`src/rtl/dev_bus_slave.sv`:
```
// -----------------------------------------------------------------------------
// dev_bus_slave
//   Target that sits behind the 4-host round-robin device-bus arbiter.
//   Every access is decoded to one of three targets:
//     - local register bank (NREG x DW).
//       reg0 is CTRL and is writable by CPU hosts only.
//       reg NREG-1 is STATUS: sticky error bits plus a timeout counter.
//     - external peripheral port, with a req/ack handshake and a timeout.
//     - error responder, for unmapped addresses and for rd+wr together.
//
// Handshake (upstream side): the host raises rd_bus or wr_bus and holds it,
//   with address and data stable, until it sees ack_bus. ack_bus is a
//   one-cycle pulse, and data_bus_rd is valid only in that cycle. If the
//   strobe falls before ack_bus, the access is abandoned and no ack is sent.
//   Downstream side: ext_req is held until the first cycle in which ext_ack
//   is seen. ext_rdata is valid with ext_ack.
//
// Ports
//   clk, reset_n              clock, asynchronous active-low reset
//   add_bus, byte_en          access address and write byte enables
//   wr_bus, rd_bus            write / read strobes
//   data_bus_wr, cpu_bus      write data, CPU-host privilege qualifier
//   data_bus_rd, ack_bus      read data, completion pulse
//   ext_req/we/addr/be/wdata  external request channel
//   ext_rdata, ext_ack        external response channel
//   irq_err                   OR of the sticky STATUS error bits
// -----------------------------------------------------------------------------
module dev_bus_slave #(
   parameter int              AW       = 32,
   parameter int              DW       = 32,
   parameter int              BW       = 4,
   parameter int              WIN_BITS = 16,
   parameter int              LOC_BASE = 'h0000,
   parameter int              EXT_BASE = 'h0001,
   parameter int              NREG     = 16,
   parameter int              LOC_WAIT = 1,
   parameter int              EXT_TO   = 255,
   parameter logic [DW-1:0]   ERR_DATA = 32'hDEADBEEF
) (
   input  logic                clk,
   input  logic                reset_n,
   input  logic [AW-1:0]       add_bus,
   input  logic [BW-1:0]       byte_en,
   input  logic                wr_bus,
   input  logic                rd_bus,
   input  logic [DW-1:0]       data_bus_wr,
   input  logic                cpu_bus,
   output logic [DW-1:0]       data_bus_rd,
   output logic                ack_bus,
   output logic                ext_req,
   output logic                ext_we,
   output logic [WIN_BITS-1:0] ext_addr,
   output logic [BW-1:0]       ext_be,
   output logic [DW-1:0]       ext_wdata,
   input  logic [DW-1:0]       ext_rdata,
   input  logic                ext_ack,
   output logic                irq_err
);

   localparam int UW = AW - WIN_BITS;
   localparam int IW = $clog2(NREG);
   localparam int TW = $clog2(EXT_TO + 1);
   localparam logic [UW-1:0] LOC_WIN   = UW'(LOC_BASE);
   localparam logic [UW-1:0] EXT_WIN   = UW'(EXT_BASE);
   localparam logic [IW-1:0] CTRL_IDX  = '0;
   localparam logic [IW-1:0] STAT_IDX  = IW'(NREG - 1);
   localparam logic [2:0]    WAIT_INIT = 3'(LOC_WAIT);
   // ext_req stays high for exactly EXT_TO cycles before the access errors out.
   localparam logic [TW-1:0] TO_LAST   = TW'(EXT_TO - 1);

   typedef enum logic [2:0] {S_IDLE, S_LOC, S_EXT, S_EXT_ABORT, S_RESP} state_t;

   state_t          state_q;
   logic [2:0]      wait_q;
   logic [TW-1:0]   to_cnt_q;
   logic [DW-1:0]   regs_q [NREG];
   logic            sticky_to_q, sticky_err_q;
   logic [7:0]      to_count_q;
   logic            sticky_to_d, sticky_err_d;
   logic [7:0]      to_count_d;

   logic [DW-1:0]   data_bus_rd_q, ext_wdata_q;
   logic            ack_q, ext_req_q, ext_we_q, irq_q;
   logic [WIN_BITS-1:0] ext_addr_q;
   logic [BW-1:0]   ext_be_q;

   logic            strobe, in_loc, in_ext, illegal, loc_commit, to_expire;
   logic [IW-1:0]   idx;
   logic [DW-1:0]   status_rd, loc_rdata, wr_merged;

   assign strobe  = rd_bus | wr_bus;
   assign illegal = rd_bus & wr_bus;
   assign in_loc  = (add_bus[AW-1:WIN_BITS] == LOC_WIN);
   assign in_ext  = (add_bus[AW-1:WIN_BITS] == EXT_WIN);
   assign idx     = add_bus[IW+1:2];

   // Local write takes effect on the edge that moves LOC into RESP.
   assign loc_commit = (state_q == S_LOC) && strobe && (wait_q == '0) && wr_bus;
   // Timeout fires in EXT or EXT_ABORT only when no ext_ack arrives with it.
   assign to_expire  = ((state_q == S_EXT) || (state_q == S_EXT_ABORT)) &&
                       !ext_ack && (to_cnt_q == TO_LAST);

   assign status_rd = DW'({to_count_q, 6'b0, sticky_err_q, sticky_to_q});

   always_comb begin
      loc_rdata = (idx == STAT_IDX) ? status_rd : regs_q[idx];
      wr_merged = regs_q[idx];
      for (int b = 0; b < BW; b++) begin
         if (byte_en[b]) wr_merged[8*b +: 8] = data_bus_wr[8*b +: 8];
      end
   end

   // STATUS next state: W1C on bits[1:0] through byte lane 0, and a set
   // takes priority over a clear in the same cycle.
   always_comb begin
      logic clr_to, clr_err, set_err;
      clr_to      = loc_commit && (idx == STAT_IDX) && byte_en[0] && data_bus_wr[0];
      clr_err     = loc_commit && (idx == STAT_IDX) && byte_en[0] && data_bus_wr[1];
      set_err     = (state_q == S_IDLE) && strobe && (illegal || !(in_loc || in_ext));
      sticky_to_d  = to_expire | (sticky_to_q & ~clr_to);
      sticky_err_d = set_err | (sticky_err_q & ~clr_err);
      to_count_d   = (to_expire && (to_count_q != 8'hFF)) ? to_count_q + 8'd1 : to_count_q;
   end

   always_ff @(posedge clk or negedge reset_n) begin
      if (!reset_n) begin
         state_q       <= S_IDLE;
         wait_q        <= '0;
         to_cnt_q      <= '0;
         for (int i = 0; i < NREG; i++) regs_q[i] <= '0;
         sticky_to_q   <= 1'b0;
         sticky_err_q  <= 1'b0;
         to_count_q    <= '0;
         data_bus_rd_q <= '0;
         ack_q         <= 1'b0;
         ext_req_q     <= 1'b0;
         ext_we_q      <= 1'b0;
         ext_addr_q    <= '0;
         ext_be_q      <= '0;
         ext_wdata_q   <= '0;
         irq_q         <= 1'b0;
      end else begin
         // Response outputs are pulses; only the edge entering RESP sets them.
         ack_q         <= 1'b0;
         data_bus_rd_q <= '0;
         sticky_to_q   <= sticky_to_d;
         sticky_err_q  <= sticky_err_d;
         to_count_q    <= to_count_d;
         irq_q         <= sticky_to_d | sticky_err_d;

         case (state_q)
            S_IDLE: begin
               if (strobe) begin
                  if (illegal || !(in_loc || in_ext)) begin
                     state_q       <= S_RESP;
                     ack_q         <= 1'b1;
                     data_bus_rd_q <= ERR_DATA;
                  end else if (in_loc) begin
                     state_q <= S_LOC;
                     wait_q  <= WAIT_INIT;
                  end else begin
                     state_q     <= S_EXT;
                     ext_req_q   <= 1'b1;
                     ext_we_q    <= wr_bus;
                     ext_addr_q  <= add_bus[WIN_BITS-1:0];
                     ext_be_q    <= byte_en;
                     ext_wdata_q <= data_bus_wr;
                     to_cnt_q    <= '0;
                  end
               end
            end
            S_LOC: begin
               if (!strobe) begin
                  state_q <= S_IDLE;
               end else if (wait_q != '0) begin
                  wait_q <= wait_q - 3'd1;
               end else begin
                  state_q <= S_RESP;
                  ack_q   <= 1'b1;
                  if (wr_bus) begin
                     // CTRL ignores non-CPU writes; STATUS is handled above.
                     if ((idx != STAT_IDX) && ((idx != CTRL_IDX) || cpu_bus))
                        regs_q[idx] <= wr_merged;
                  end else begin
                     data_bus_rd_q <= loc_rdata;
                  end
               end
            end
            S_EXT, S_EXT_ABORT: begin
               if (ext_ack || to_expire) begin
                  ext_req_q <= 1'b0;
                  if ((state_q == S_EXT) && strobe) begin
                     state_q <= S_RESP;
                     ack_q   <= 1'b1;
                     if (!ext_ack)      data_bus_rd_q <= ERR_DATA;
                     else if (!ext_we_q) data_bus_rd_q <= ext_rdata;
                  end else begin
                     // Abandoned access: the response is discarded.
                     state_q <= S_IDLE;
                  end
               end else begin
                  to_cnt_q <= to_cnt_q + 1'b1;
                  if ((state_q == S_EXT) && !strobe) state_q <= S_EXT_ABORT;
               end
            end
            S_RESP: state_q <= S_IDLE;
            default: state_q <= S_IDLE;
         endcase
      end
   end

   assign data_bus_rd = data_bus_rd_q;
   assign ack_bus     = ack_q;
   assign ext_req     = ext_req_q;
   assign ext_we      = ext_we_q;
   assign ext_addr    = ext_addr_q;
   assign ext_be      = ext_be_q;
   assign ext_wdata   = ext_wdata_q;
   assign irq_err     = irq_q;

endmodule

```
`config.mk`:
```
export PLATFORM = asap7
export DESIGN_NAME = dev_bus_slave
export DESIGN_NICKNAME = d
export VERILOG_FILES = /design/src/rtl/dev_bus_slave.sv
export SDC_FILE = /design/constraint.sdc
export NUM_CORES = 1
export LEC_CHECK = 0
export BUFFER_PORTS_ARGS = -buffer_cell BUFx2_ASAP7_75t_R
export CAP_MARGIN = 20
export CORE_MARGIN = 3
export CORE_UTILIZATION = 57
export CORNER = WC
export CTS_BUF_LIST = BUFx4_ASAP7_75t_R
export CTS_CLUSTER_DIAMETER = 40
export DETAILED_ROUTE_END_ITERATION = 10
export PLACE_DENSITY = 0.9
export SETUP_SLACK_MARGIN = 20.0
export SLEW_MARGIN = 20
export SYNTH_ARGS = -nofsm -noshare
export SYNTH_HDL_FRONTEND = slang
export SYNTH_SLANG_ARGS = --single-unit
```
`constraint.sdc`:
```
# times in ps, capacitances in fF
create_clock -name clk -period 560 [get_ports clk]
set_clock_uncertainty 10 [all_clocks]
set_input_delay 56 -clock clk [delete_from_list [all_inputs] [get_ports clk]]
set_output_delay 56 -clock clk [all_outputs]
set_load 1 [all_outputs]
```
==> results.yml, run 1 <==
route:
  firstDrtPassIters: 7
  viasPerCell: 7.965
  antenna_left: 0
  drc_errors: 0
  wl_mm: 12.79
  wire_per_inst_um: 2.805
  drt_iter0_drc: 1176
  vias: 36321
power:
  power.share.clock: 0.407
  power_density_mw_per_mm2: 3214
  power_leakage_nw: 5872
  vdd_drop_max_mv: 2.114
  pwr-share-seq: 0.449
  p_int_w: 0.001216
  switchingPower_w: 0.0005179
  swShare: 0.2977
  p_comb_frac: 0.143
sta:
  hold_viol: 0
  min_period_over_period: 0.9723
  tightest_slew_ps: 192.3
  rsz0062_at_grt: "true"
  maxSlewViolCount: 0
  fin_crit_ps: 544.5
  fin_tns_setup_ps: 0
  fmax_ghz: 1.837
  setup_viol: 0
  slew_headroom: 0.3990
floorplan:
  dieArea_sq_mm: 0.001178
  die_y_um: 34.32
  core-area_sq_um: 794.6
  rows: 104
  pin_count: 194
  die_width_um: 34.32
  initial_core_util: 0.5755
clock_network:
  path_clk_slew_ps: 32
  cts_buffer_depth: 3
  cts_tree: "built"
  insertion_delay_ps: 176
  htreeDepth: 3
  cts.sinks: 592
  numCtsBuffers: 100
  cts-root-buf: "BUFx4"
setup_path:
  cp-start-kind: "flip-flop"
  r2r_start: "to_cnt_q[2]$_DFFE_PN0P_"
  path_class: "flip-flop to flip-flop"
  crit_chain: "OR4x1 > OR5x1 > OR4x2 > OR5x2 > OR3x1 > NAND2x1"
  crit_required_ps: 685
  startpoint: "to_cnt_q[2]$_DFFE_PN0P_"
  crit_path_end_kind: "flip-flop"
  worstPathMaxFanout: 3
  cp_data_arrival_time_ps: 669
  cpPeakStageDelay_ps: 97
  cp_slowest_cell: "DFFASRHQNx1"
layout:
  syn_to_final_growth_pct: 18.37
  antenna_cells: 0
  drive_gt1_frac: 0.3294
  fin_util: 0.6812
  nets: 4352
flow_run:
  cap_violations: 0
global_route:
  grt_pass1_wl_mm: 18.67
  grt_max_degree: 66
  grt_use_m2: 0.2754
  busiest_layer: "M2"
  grt_pass1_vias: 31545
  m4_usage: 0.04884
  track_usage: 0.1233
  use_m3: 0.2496
  overflow: 0
yosys:
  ys.flop_type: "DFFASRHQNx1"
  avgSynthCellArea_sq_um: 0.1456
  yosysWarningCount: 1
  synth_top_cell_area_share: 0.4908
  syn-instance-count: 3140
  synth_seq_cells: 592
  postSynth.asyncResetShare: 1.000
  synth_cell_type_count: 43
  netlist_area_sq_um: 457.3
  synthTopCellsByArea: "DFFASRHQNx1 (49%), AO21x1 (12%), NOR2x1 (8.5%)"
  synth_seq_area_share: 0.4908
  yosys.area.top_type: "DFFASRHQNx1"
min_path:
  min-delay-start: "ext_rdata[13]"
  hold_path.class: "input pin to flip-flop"
place:
  io_buffers: 193
  gp_congestion: 0.5955
  dp_hpwl_mm: 7.838
outcome:
  status: "finished clean"
==> cells in the final DEF, fill, tap and decap left out, drive strengths merged <==
cell and count:
NAND2 190, AOI21 53, OAI22 2, AO211 29, AOI221 1, AND4 8, OA21 53, AO21 624
NAND3 2, OA211 133, XNOR2 5, OR3 30, OR2 11, NOR2 443, BUF 811, AND5 2
AO32 2, OA222 1, AO22 1, OR4 7, AOI211 2, INV 277, OR5 6, AOI22 27
AO31 1, TIEHI 592, OA31 29, OAI21 9, AO222 56, OA22 2, AND3 20, OA221 1
DFFASRHQN 592, AO221 22, AND2 255
==> logic make-up after synthesis <==
kind of cell | synth area share
XOR/XNOR | 0.001754
other | 0.00009566
buffers and inverters | 0.06788
flip-flops | 0.4908
AO/OA/AOI/OAI | 0.2514
AND/OR/NAND/NOR | 0.1881
==> final timing paths <==
path,end,slack [ps],depth (start not counted)
setup / recovery,to_count_q[7]$_DFFE_PN0P_,16,6
hold / removal,data_bus_rd[13]$_DFF_PN0_,10,5
setup reg to reg,to_count_q[7]$_DFFE_PN0P_,16,6
hold reg to reg,wait_q[2]$_DFFE_PN0P_,79,1
max in group asynchronous,regs_q[103]$_DFFE_PN0P_,407,6
min in group asynchronous,ext_wdata[17]$_DFFE_PN0P_,21,6
==> stage by stage <==
step | hold slack, ps | total power, W | setup slack, ps | std cells | instance area (sq um)
floorplan | 17.75 | 0.0009491 | 18.76 | 3731 | 483.1
global placement | 76.86 | 0.001010 | 14.89 | 4076 | 501.3
detailed placement | 77.92 | 0.001012 | 11.34 | 4076 | 501.3
CTS | 0.5966 | 0.001714 | 19.07 | 4543 | 539.5
global route | -1.014 | 0.001776 | 14.54 | 4560 | 541.3
finish | 10.20 | 0.001740 | 15.52 | 4560 | 541.3
==> cells in the mapped netlist, types with 30 or more instances <==
master         n
OA211x2      133
DFFASRHQNx1  592
AO21x1       624
OR3x1         30
INVx1        259
AND2x2       255
BUFx2        218
OA21x2        53
NOR2x1       443
BUFx3         40
NAND2x1      190
AO222x2       56
AOI21x1       53
==> critical path: cells and delay by family, from the launching register on <==
family	cells	cell delay [ps]
flip-flops	1	97
AND/OR/NAND/NOR	6	402
==> per-layer routing <==
layer	share of wire	wire (um)
M7	0.00078	10
M6	0.00047	6
M4	0.21	2668
M5	0.035	449
M2	0.27	3512
M3	0.48	6144
==> area by class of cell <==
cell class | instances | area (sq um)
fill | 3129 | 253.3
clock inverter | 17 | 1.225
multi-input combinational | 2027 | 201.9
timing repair buffer | 673 | 54.60
clock buffer | 138 | 14.08
sequential | 592 | 224.4
tap | 261 | 7.611
inverter | 260 | 11.47
tie | 592 | 25.89
==> registers in the layout (all words and copies together), names as in the netlist, 3 cells and up <==
register / count
regs_q: 480
data_bus_rd: 32
ext_wdata: 32
ext_addr: 16
to_cnt_q: 8
to_count_q: 8
ext_be: 4
state_q: 3
wait_q: 3
==> power groups by stage <==
stage / Sequential [W] / Combinational [W] / Clock, W
2_1_floorplan: 0.000801 / 0.000148 / 0
3_3_place_gp: 0.000801 / 0.000209 / 0
3_5_place_dp: 0.000801 / 0.000211 / 0
4_1_cts: 0.000781 / 0.000237 / 0.000695
5_1_grt: 0.000782 / 0.000258 / 0.000737
6_report: 0.000782 / 0.000250 / 0.000708
==> timing repair <==
action	4_1_cts	5_1_grt
hold buffers	312	15
setup buffers	0	1
pin swaps	1	1
hold endpoints to repair	585	20
setup endpoints to repair	17	209
gates cloned	0	1
(Power assumes the default switching activity.)
==> run 2: changes to the inputs <==
- CORE_UTILIZATION: 57 -> 40
- PLACE_DENSITY: 0.9 -> 0.7
==> run 2 against run 1 <==
Compared with the run above: cell area is 1.9% higher; flip-flop and latch count stayed put; sequential share of layout area is 0.77 points lower; global-route usage is 3.1 points lower; register-to-register slack better by 12 ps; non-clock buffer count is 83 higher; wire length is 1.2% lower; worst setup slack better by 12 ps; critical path depth is 1 higher; clock power is 6.6% higher; cell count is 3.4% higher; core utilization is 19 points lower; critical path type unchanged; critical endpoint is now regs_q[290]$_DFFE_PN0P_.
==> results.yml, run 2 (synthesized netlist as in run 1, its figures left out) <==
clock_network:
  numCtsBuffers: 105
  cts_buffer_depth: 3
  cts.sinks: 592
  insertion_delay_ps: 178
  path_clk_slew_ps: 29
  cts-root-buf: "BUFx4"
  htreeDepth: 3
  cts_tree: "built"
layout:
  final_cell_mix: "BUFx2 (654), AO21x1 (624), DFFASRHQNx1 (592), TIEHIx1 (592), NOR2x1 (443)"
  largest_reg_flops: 480
  syn_to_final_growth_pct: 20.61
  drive_gt1_frac: 0.3451
  antenna_cells: 0
  final_common_cell: "BUFx2"
  regMostFlops: "regs_q"
  fin_util: 0.4881
  nets: 4440
  nFillCells: 5220
power:
  vdd_drop_max_mv: 1.354
  power_leakage_nw: 6015
  power_density_mw_per_mm2: 3247
setup_path:
  r2r_slack_ps: 27
  r2r_start: "state_q[0]$_DFFE_PN0P_"
  crit_required_ps: 681
  cpPeakStageDelay_ps: 103
  path_class: "flip-flop to flip-flop"
  worstPathMaxFanout: 20
  r2r-end: "regs_q[290]$_DFFE_PN0P_"
  crit_chain: "INVx2 > AND5x2 > BUFx6f > AND4x2 > AND2x2 > BUFx10 > AO21x1"
  cp_data_arrival_time_ps: 654
  cp-start-kind: "flip-flop"
  cp_slowest_cell: "DFFASRHQNx1"
  startpoint: "state_q[0]$_DFFE_PN0P_"
  crit_path_end_kind: "flip-flop"
  rr_worst_depth: 7
floorplan:
  initial_core_util: 0.4047
  core-area_sq_mm: 0.001130
  dieArea_sq_mm: 0.001585
  die_y_um: 39.81
  rows: 124
  die_width_um: 39.81
  pin_count: 194
place:
  gp_congestion: 0.5720
  io_buffers: 193
  dp_hpwl_mm: 8.086
global_route:
  grt_use_m2: 0.2202
  grt_max_degree: 70
  grt_pass1_wl_mm: 18.38
  use_m3: 0.1822
  grt_pass1_vias: 30403
  m4_usage: 0.03170
  busiest_layer: "M2"
  overflow: 0
  track_usage: 0.09207
route:
  drt_iter0_drc: 831
  vias: 35267
  wl_m4_mm: 2.003
  wl_m3_mm: 5.968
  firstDrtPassIters: 4
  drc_errors: 0
  antenna_left: 0
  wl_mm: 12.64
  viasPerCell: 7.480
  wire_per_inst_um: 2.680
  drt-m2-wl_mm: 4.389
min_path:
  min_path_cells: 6
  whs_endpoint: "ext_wdata[27]$_DFFE_PN0P_"
  min-delay-start: "data_bus_wr[27]"
  hold_path.class: "input pin to flip-flop"
sta:
  maxSlewViolCount: 0
  fmax_ghz: 1.876
  min_period_over_period: 0.9517
  rsz0062_at_grt: "false"
  setup_viol: 0
  fin_tns_setup_ps: 0
  slew_headroom: 0.4140
  hold_viol: 0
  tightest_slew_ps: 187.5
  hold_slack_ps: 17.24
  fin_crit_ps: 533.0
flow_run:
  cap_violations: 0
outcome:
  status: "finished clean"
## run 2: changes by cell type in the layout (fill, tap and decap cells not counted), moves of 5 or more
| cell | before | now |
|---|---|---|
| BUFx2 | 581 | 654 |
| BUFx3 | 17 | 22 |
| INVx2 | 11 | 21 |
| BUFx4 | 138 | 152 |
| BUFx6f | 51 | 57 |
## run 2: timing repair
action,CTS,global route
hold buffers,350,30
pin swaps,1,1
setup buffers,2,2
endpoints found under the setup margin,23,96
hold endpoints to repair,756,56
## run 2: power by group
part | internal, W | switching, W | total (W)
logic | 0.0000942 | 0.000156 | 0.000254
clock network | 0.000388 | 0.000367 | 0.000755
registers | 0.000777 | 0.00000246 | 0.000781
## run 2: layout make-up
type	count	area (sq um)	share of cell area
tie cells	592	25.89	0.04695
multi-input cells	2027	201.9	0.3662
flip-flops and latches	592	224.4	0.4069
repair buffers	756	61.09	0.1108
clock inverters	25	2.100	0.003807
inverters	260	11.47	0.02081
clock buffers	152	15.51	0.02813
well taps	311	9.069	0.01644
## run 2: per-layer routing
metal / part of all wire / up-vias
M2: 0.35 / 19561
M6: 0 / 0
M7: 0 / -
M4: 0.16 / 274
M5: 0.022 / 2
M3: 0.47 / 3064
M1: - / 12366
## run 2: through the flow
stage | setup slack (ps) | std cells | area (sq um) | power (W)
2_1_floorplan | 18.76 | 3731 | 483.1 | 0.0009491
3_3_place_gp | 23.15 | 4154 | 505.3 | 0.001016
3_5_place_dp | 20.78 | 4154 | 505.3 | 0.001017
4_1_cts | 22.06 | 4683 | 548.8 | 0.001786
5_1_grt | 18.70 | 4715 | 551.5 | 0.001846
6_report | 27.03 | 4715 | 551.5 | 0.001791
## run 2: worst max path at each step
stage,end,slack [ps]
2_1_floorplan,to_count_q[7]$_DFFE_PN0P_,19
3_3_place_gp,to_count_q[7]$_DFFE_PN0P_,23
3_5_place_dp,to_count_q[7]$_DFFE_PN0P_,21
4_1_cts,regs_q[294]$_DFFE_PN0P_,22
5_1_grt,regs_q[282]$_DFFE_PN0P_,19
6_report,regs_q[290]$_DFFE_PN0P_,27
## run 2: critical path: cells and delay by family (launching register included)
kind | cells | cell delay (ps)
AND/OR/NAND/NOR | 3 | 198
buffers and inverters | 3 | 120
AO/OA/AOI/OAI | 1 | 39
flip-flops | 1 | 103
==> run 3: changes to the inputs <==
- GPL_TIMING_DRIVEN: unset -> 0
==> run 3 against run 2 <==
Compared with the run above: register-to-register slack worse by 12 ps; critical endpoint is now regs_q[211]$_DFFE_PN0P_; worst hold slack got worse by 0.87 ps; largest power group unchanged; sequential share of layout area down 0.60 points.
==> results.yml, run 3 (synthesized netlist as in run 1, its figures left out) <==
outcome:
  status: "finished clean"
route:
  viasPerCell: 7.834
  drt_iter0_drc: 1125
  wl_m3_mm: 7.246
  wire_per_inst_um: 3.189
  wl_m4_mm: 2.887
  firstDrtPassIters: 6
  wl_mm: 15.34
  drt-m2-wl_mm: 4.780
  drc_errors: 0
  vias: 37681
  antenna_left: 0
sta:
  rsz0062_at_grt: "true"
  fin_crit_ps: 544.9
  min_period_over_period: 0.9731
  fmax_ghz: 1.835
  setup_viol: 0
  slew_headroom: 0.2711
  tightest_slew_ps: 233.3
  hold_viol: 0
  fin_ws_ps: 15.07
  maxSlewViolCount: 0
clock_network:
  path_clk_slew_ps: 30
  cts_tree: "built"
  cts.sinks: 592
  htreeDepth: 3
  numCtsBuffers: 105
  insertion_delay_ps: 181
  cts_buffer_depth: 3
  cts-root-buf: "BUFx4"
place:
  dp_worst_setup_slack_ps: -122.6
  io_buffers: 190
  gp_congestion: 0.6367
  dp_hpwl_mm: 10.85
setup_path:
  r2r_slack_ps: 15
  cp-start-kind: "flip-flop"
  worstPathMaxFanout: 10
  crit_required_ps: 694
  cp_data_arrival_time_ps: 679
  crit_path_end_kind: "flip-flop"
  r2r-end: "regs_q[211]$_DFFE_PN0P_"
  rr_worst_depth: 7
  path_class: "flip-flop to flip-flop"
  r2r_start: "state_q[0]$_DFFE_PN0P_"
layout:
  multiInputGateArea_sq_um: 202.4
  drive_gt1_frac: 0.3585
  nets: 4540
  regMostFlops: "regs_q"
  syn_to_final_growth_pct: 22.41
  antenna_cells: 0
  regArea_sq_um: 224.4
  largest_reg_flops: 480
  nFillCells: 5389
  final_common_cell: "BUFx2"
  final_cell_mix: "BUFx2 (735), AO21x1 (624), DFFASRHQNx1 (592), TIEHIx1 (592), NOR2x1 (442)"
power:
  power_leakage_nw: 6172
  power_density_mw_per_mm2: 3241
  finalPower_w: 0.001814
  vdd_drop_max_mv: 1.482
min_path:
  hold_path.class: "input pin to flip-flop"
  whs_endpoint: "ext_wdata[21]$_DFFE_PN0P_"
  min-delay-start: "data_bus_wr[21]"
  min_path_cells: 6
floorplan:
  core-area_sq_mm: 0.001130
  die_y_um: 39.81
  dieArea_sq_mm: 0.001585
  rows: 124
  die_width_um: 39.81
  pin_count: 194
  initial_core_util: 0.4047
global_route:
  track_usage: 0.1114
  grt_pass1_wl_mm: 21.21
  grt_pass1_vias: 31794
  grt_max_degree: 59
  overflow: 0
flow_run:
  cap_violations: 0
[run 3: cell types whose count changed in the layout (fill, tap and decap cells not counted), moves of 5 or more]
cell and delta:
AND2x4 +5, BUFx4f +20, BUFx5 -15, BUFx6f -43
AND2x2 -5, BUFx24 +10, BUFx2 +81, BUFx3 +50
[run 3: worst max path at each step]
stage                            startpoint                   endpoint  slack (ps)  cells after the start
finish               state_q[0]$_DFFE_PN0P_    regs_q[211]$_DFFE_PN0P_          15                      7
global route         state_q[1]$_DFFE_PN0P_  to_count_q[7]$_DFFE_PN0P_          10                      7
CTS                  state_q[1]$_DFFE_PN0P_   data_bus_rd[8]$_DFF_PN0_          19                      8
detailed placement               add_bus[3]    regs_q[497]$_DFFE_PN0P_        -123                      9
global placement                    reset_n  ext_wdata[22]$_DFFE_PN0P_       -1484                      1
floorplan           to_cnt_q[4]$_DFFE_PN0P_  to_count_q[7]$_DFFE_PN0P_          19                      6
[run 3: layout make-up]
type	instances	area share
Buffer	259	0.03925
Clock buffer	150	0.02735
Clock inverter	22	0.002605
Inverter	260	0.02037
Multi-Input combinational cell	2027	0.3615
Sequential cell	592	0.4009
Tap cell	311	0.01620
Tie cell	592	0.04626
Timing Repair Buffer	597	0.08549
[run 3: critical path: stages (launching register included)]
cell and delay, ps:
DFFASRHQNx1 107, INVx2 26, AND5x2 82, AND3x2 68
BUFx4f 51, AND2x2 51, BUFx2 63, AO21x1 42
[run 3: metal layers]
| metal | vias to the layer above | global-route usage | part of all wire |
|---|---|---|---|
| M5 | 6 | 0.02048 | 0.028 |
| M6 | 0 | 0 | 0.000065 |
| M7 | - | 0 | 0 |
| M3 | 3997 | 0.2216 | 0.47 |
| M4 | 388 | 0.05197 | 0.19 |
| M2 | 20730 | 0.2507 | 0.31 |
| M1 | 12560 | - | - |
[run 3: timing repair]
item,CTS,global route
setup endpoints to repair,524,371
gates resized for setup,73,50
hold endpoints to repair,604,41
setup buffers,17,2
pin swaps,4,1
hold buffers,335,41
[run 3: power breakdown]
group	switching [W]	internal (W)
sequential	0.00000239	0.000777
combinational	0.000174	0.000104
clock	0.000370	0.000381
total	0.000546	0.00126
[run 3: through the flow]
stage / setup TNS, ps / instance area, sq um / cells / util / hold slack [ps]
2_1_floorplan: 0 / 483.1 / 3731 / - / 17.75
6_report: 0 / 559.7 / 4810 / 0.4954 / 16.37
3_3_place_gp: -854751 / 506.0 / 4232 / 0.4478 / 78.07
5_1_grt: 0 / 559.7 / 4810 / 0.4954 / 0.2264
4_1_cts: 0 / 555.4 / 4768 / 0.4915 / 0.1476
3_5_place_dp: -22700 / 511.2 / 4244 / 0.4524 / 56.28
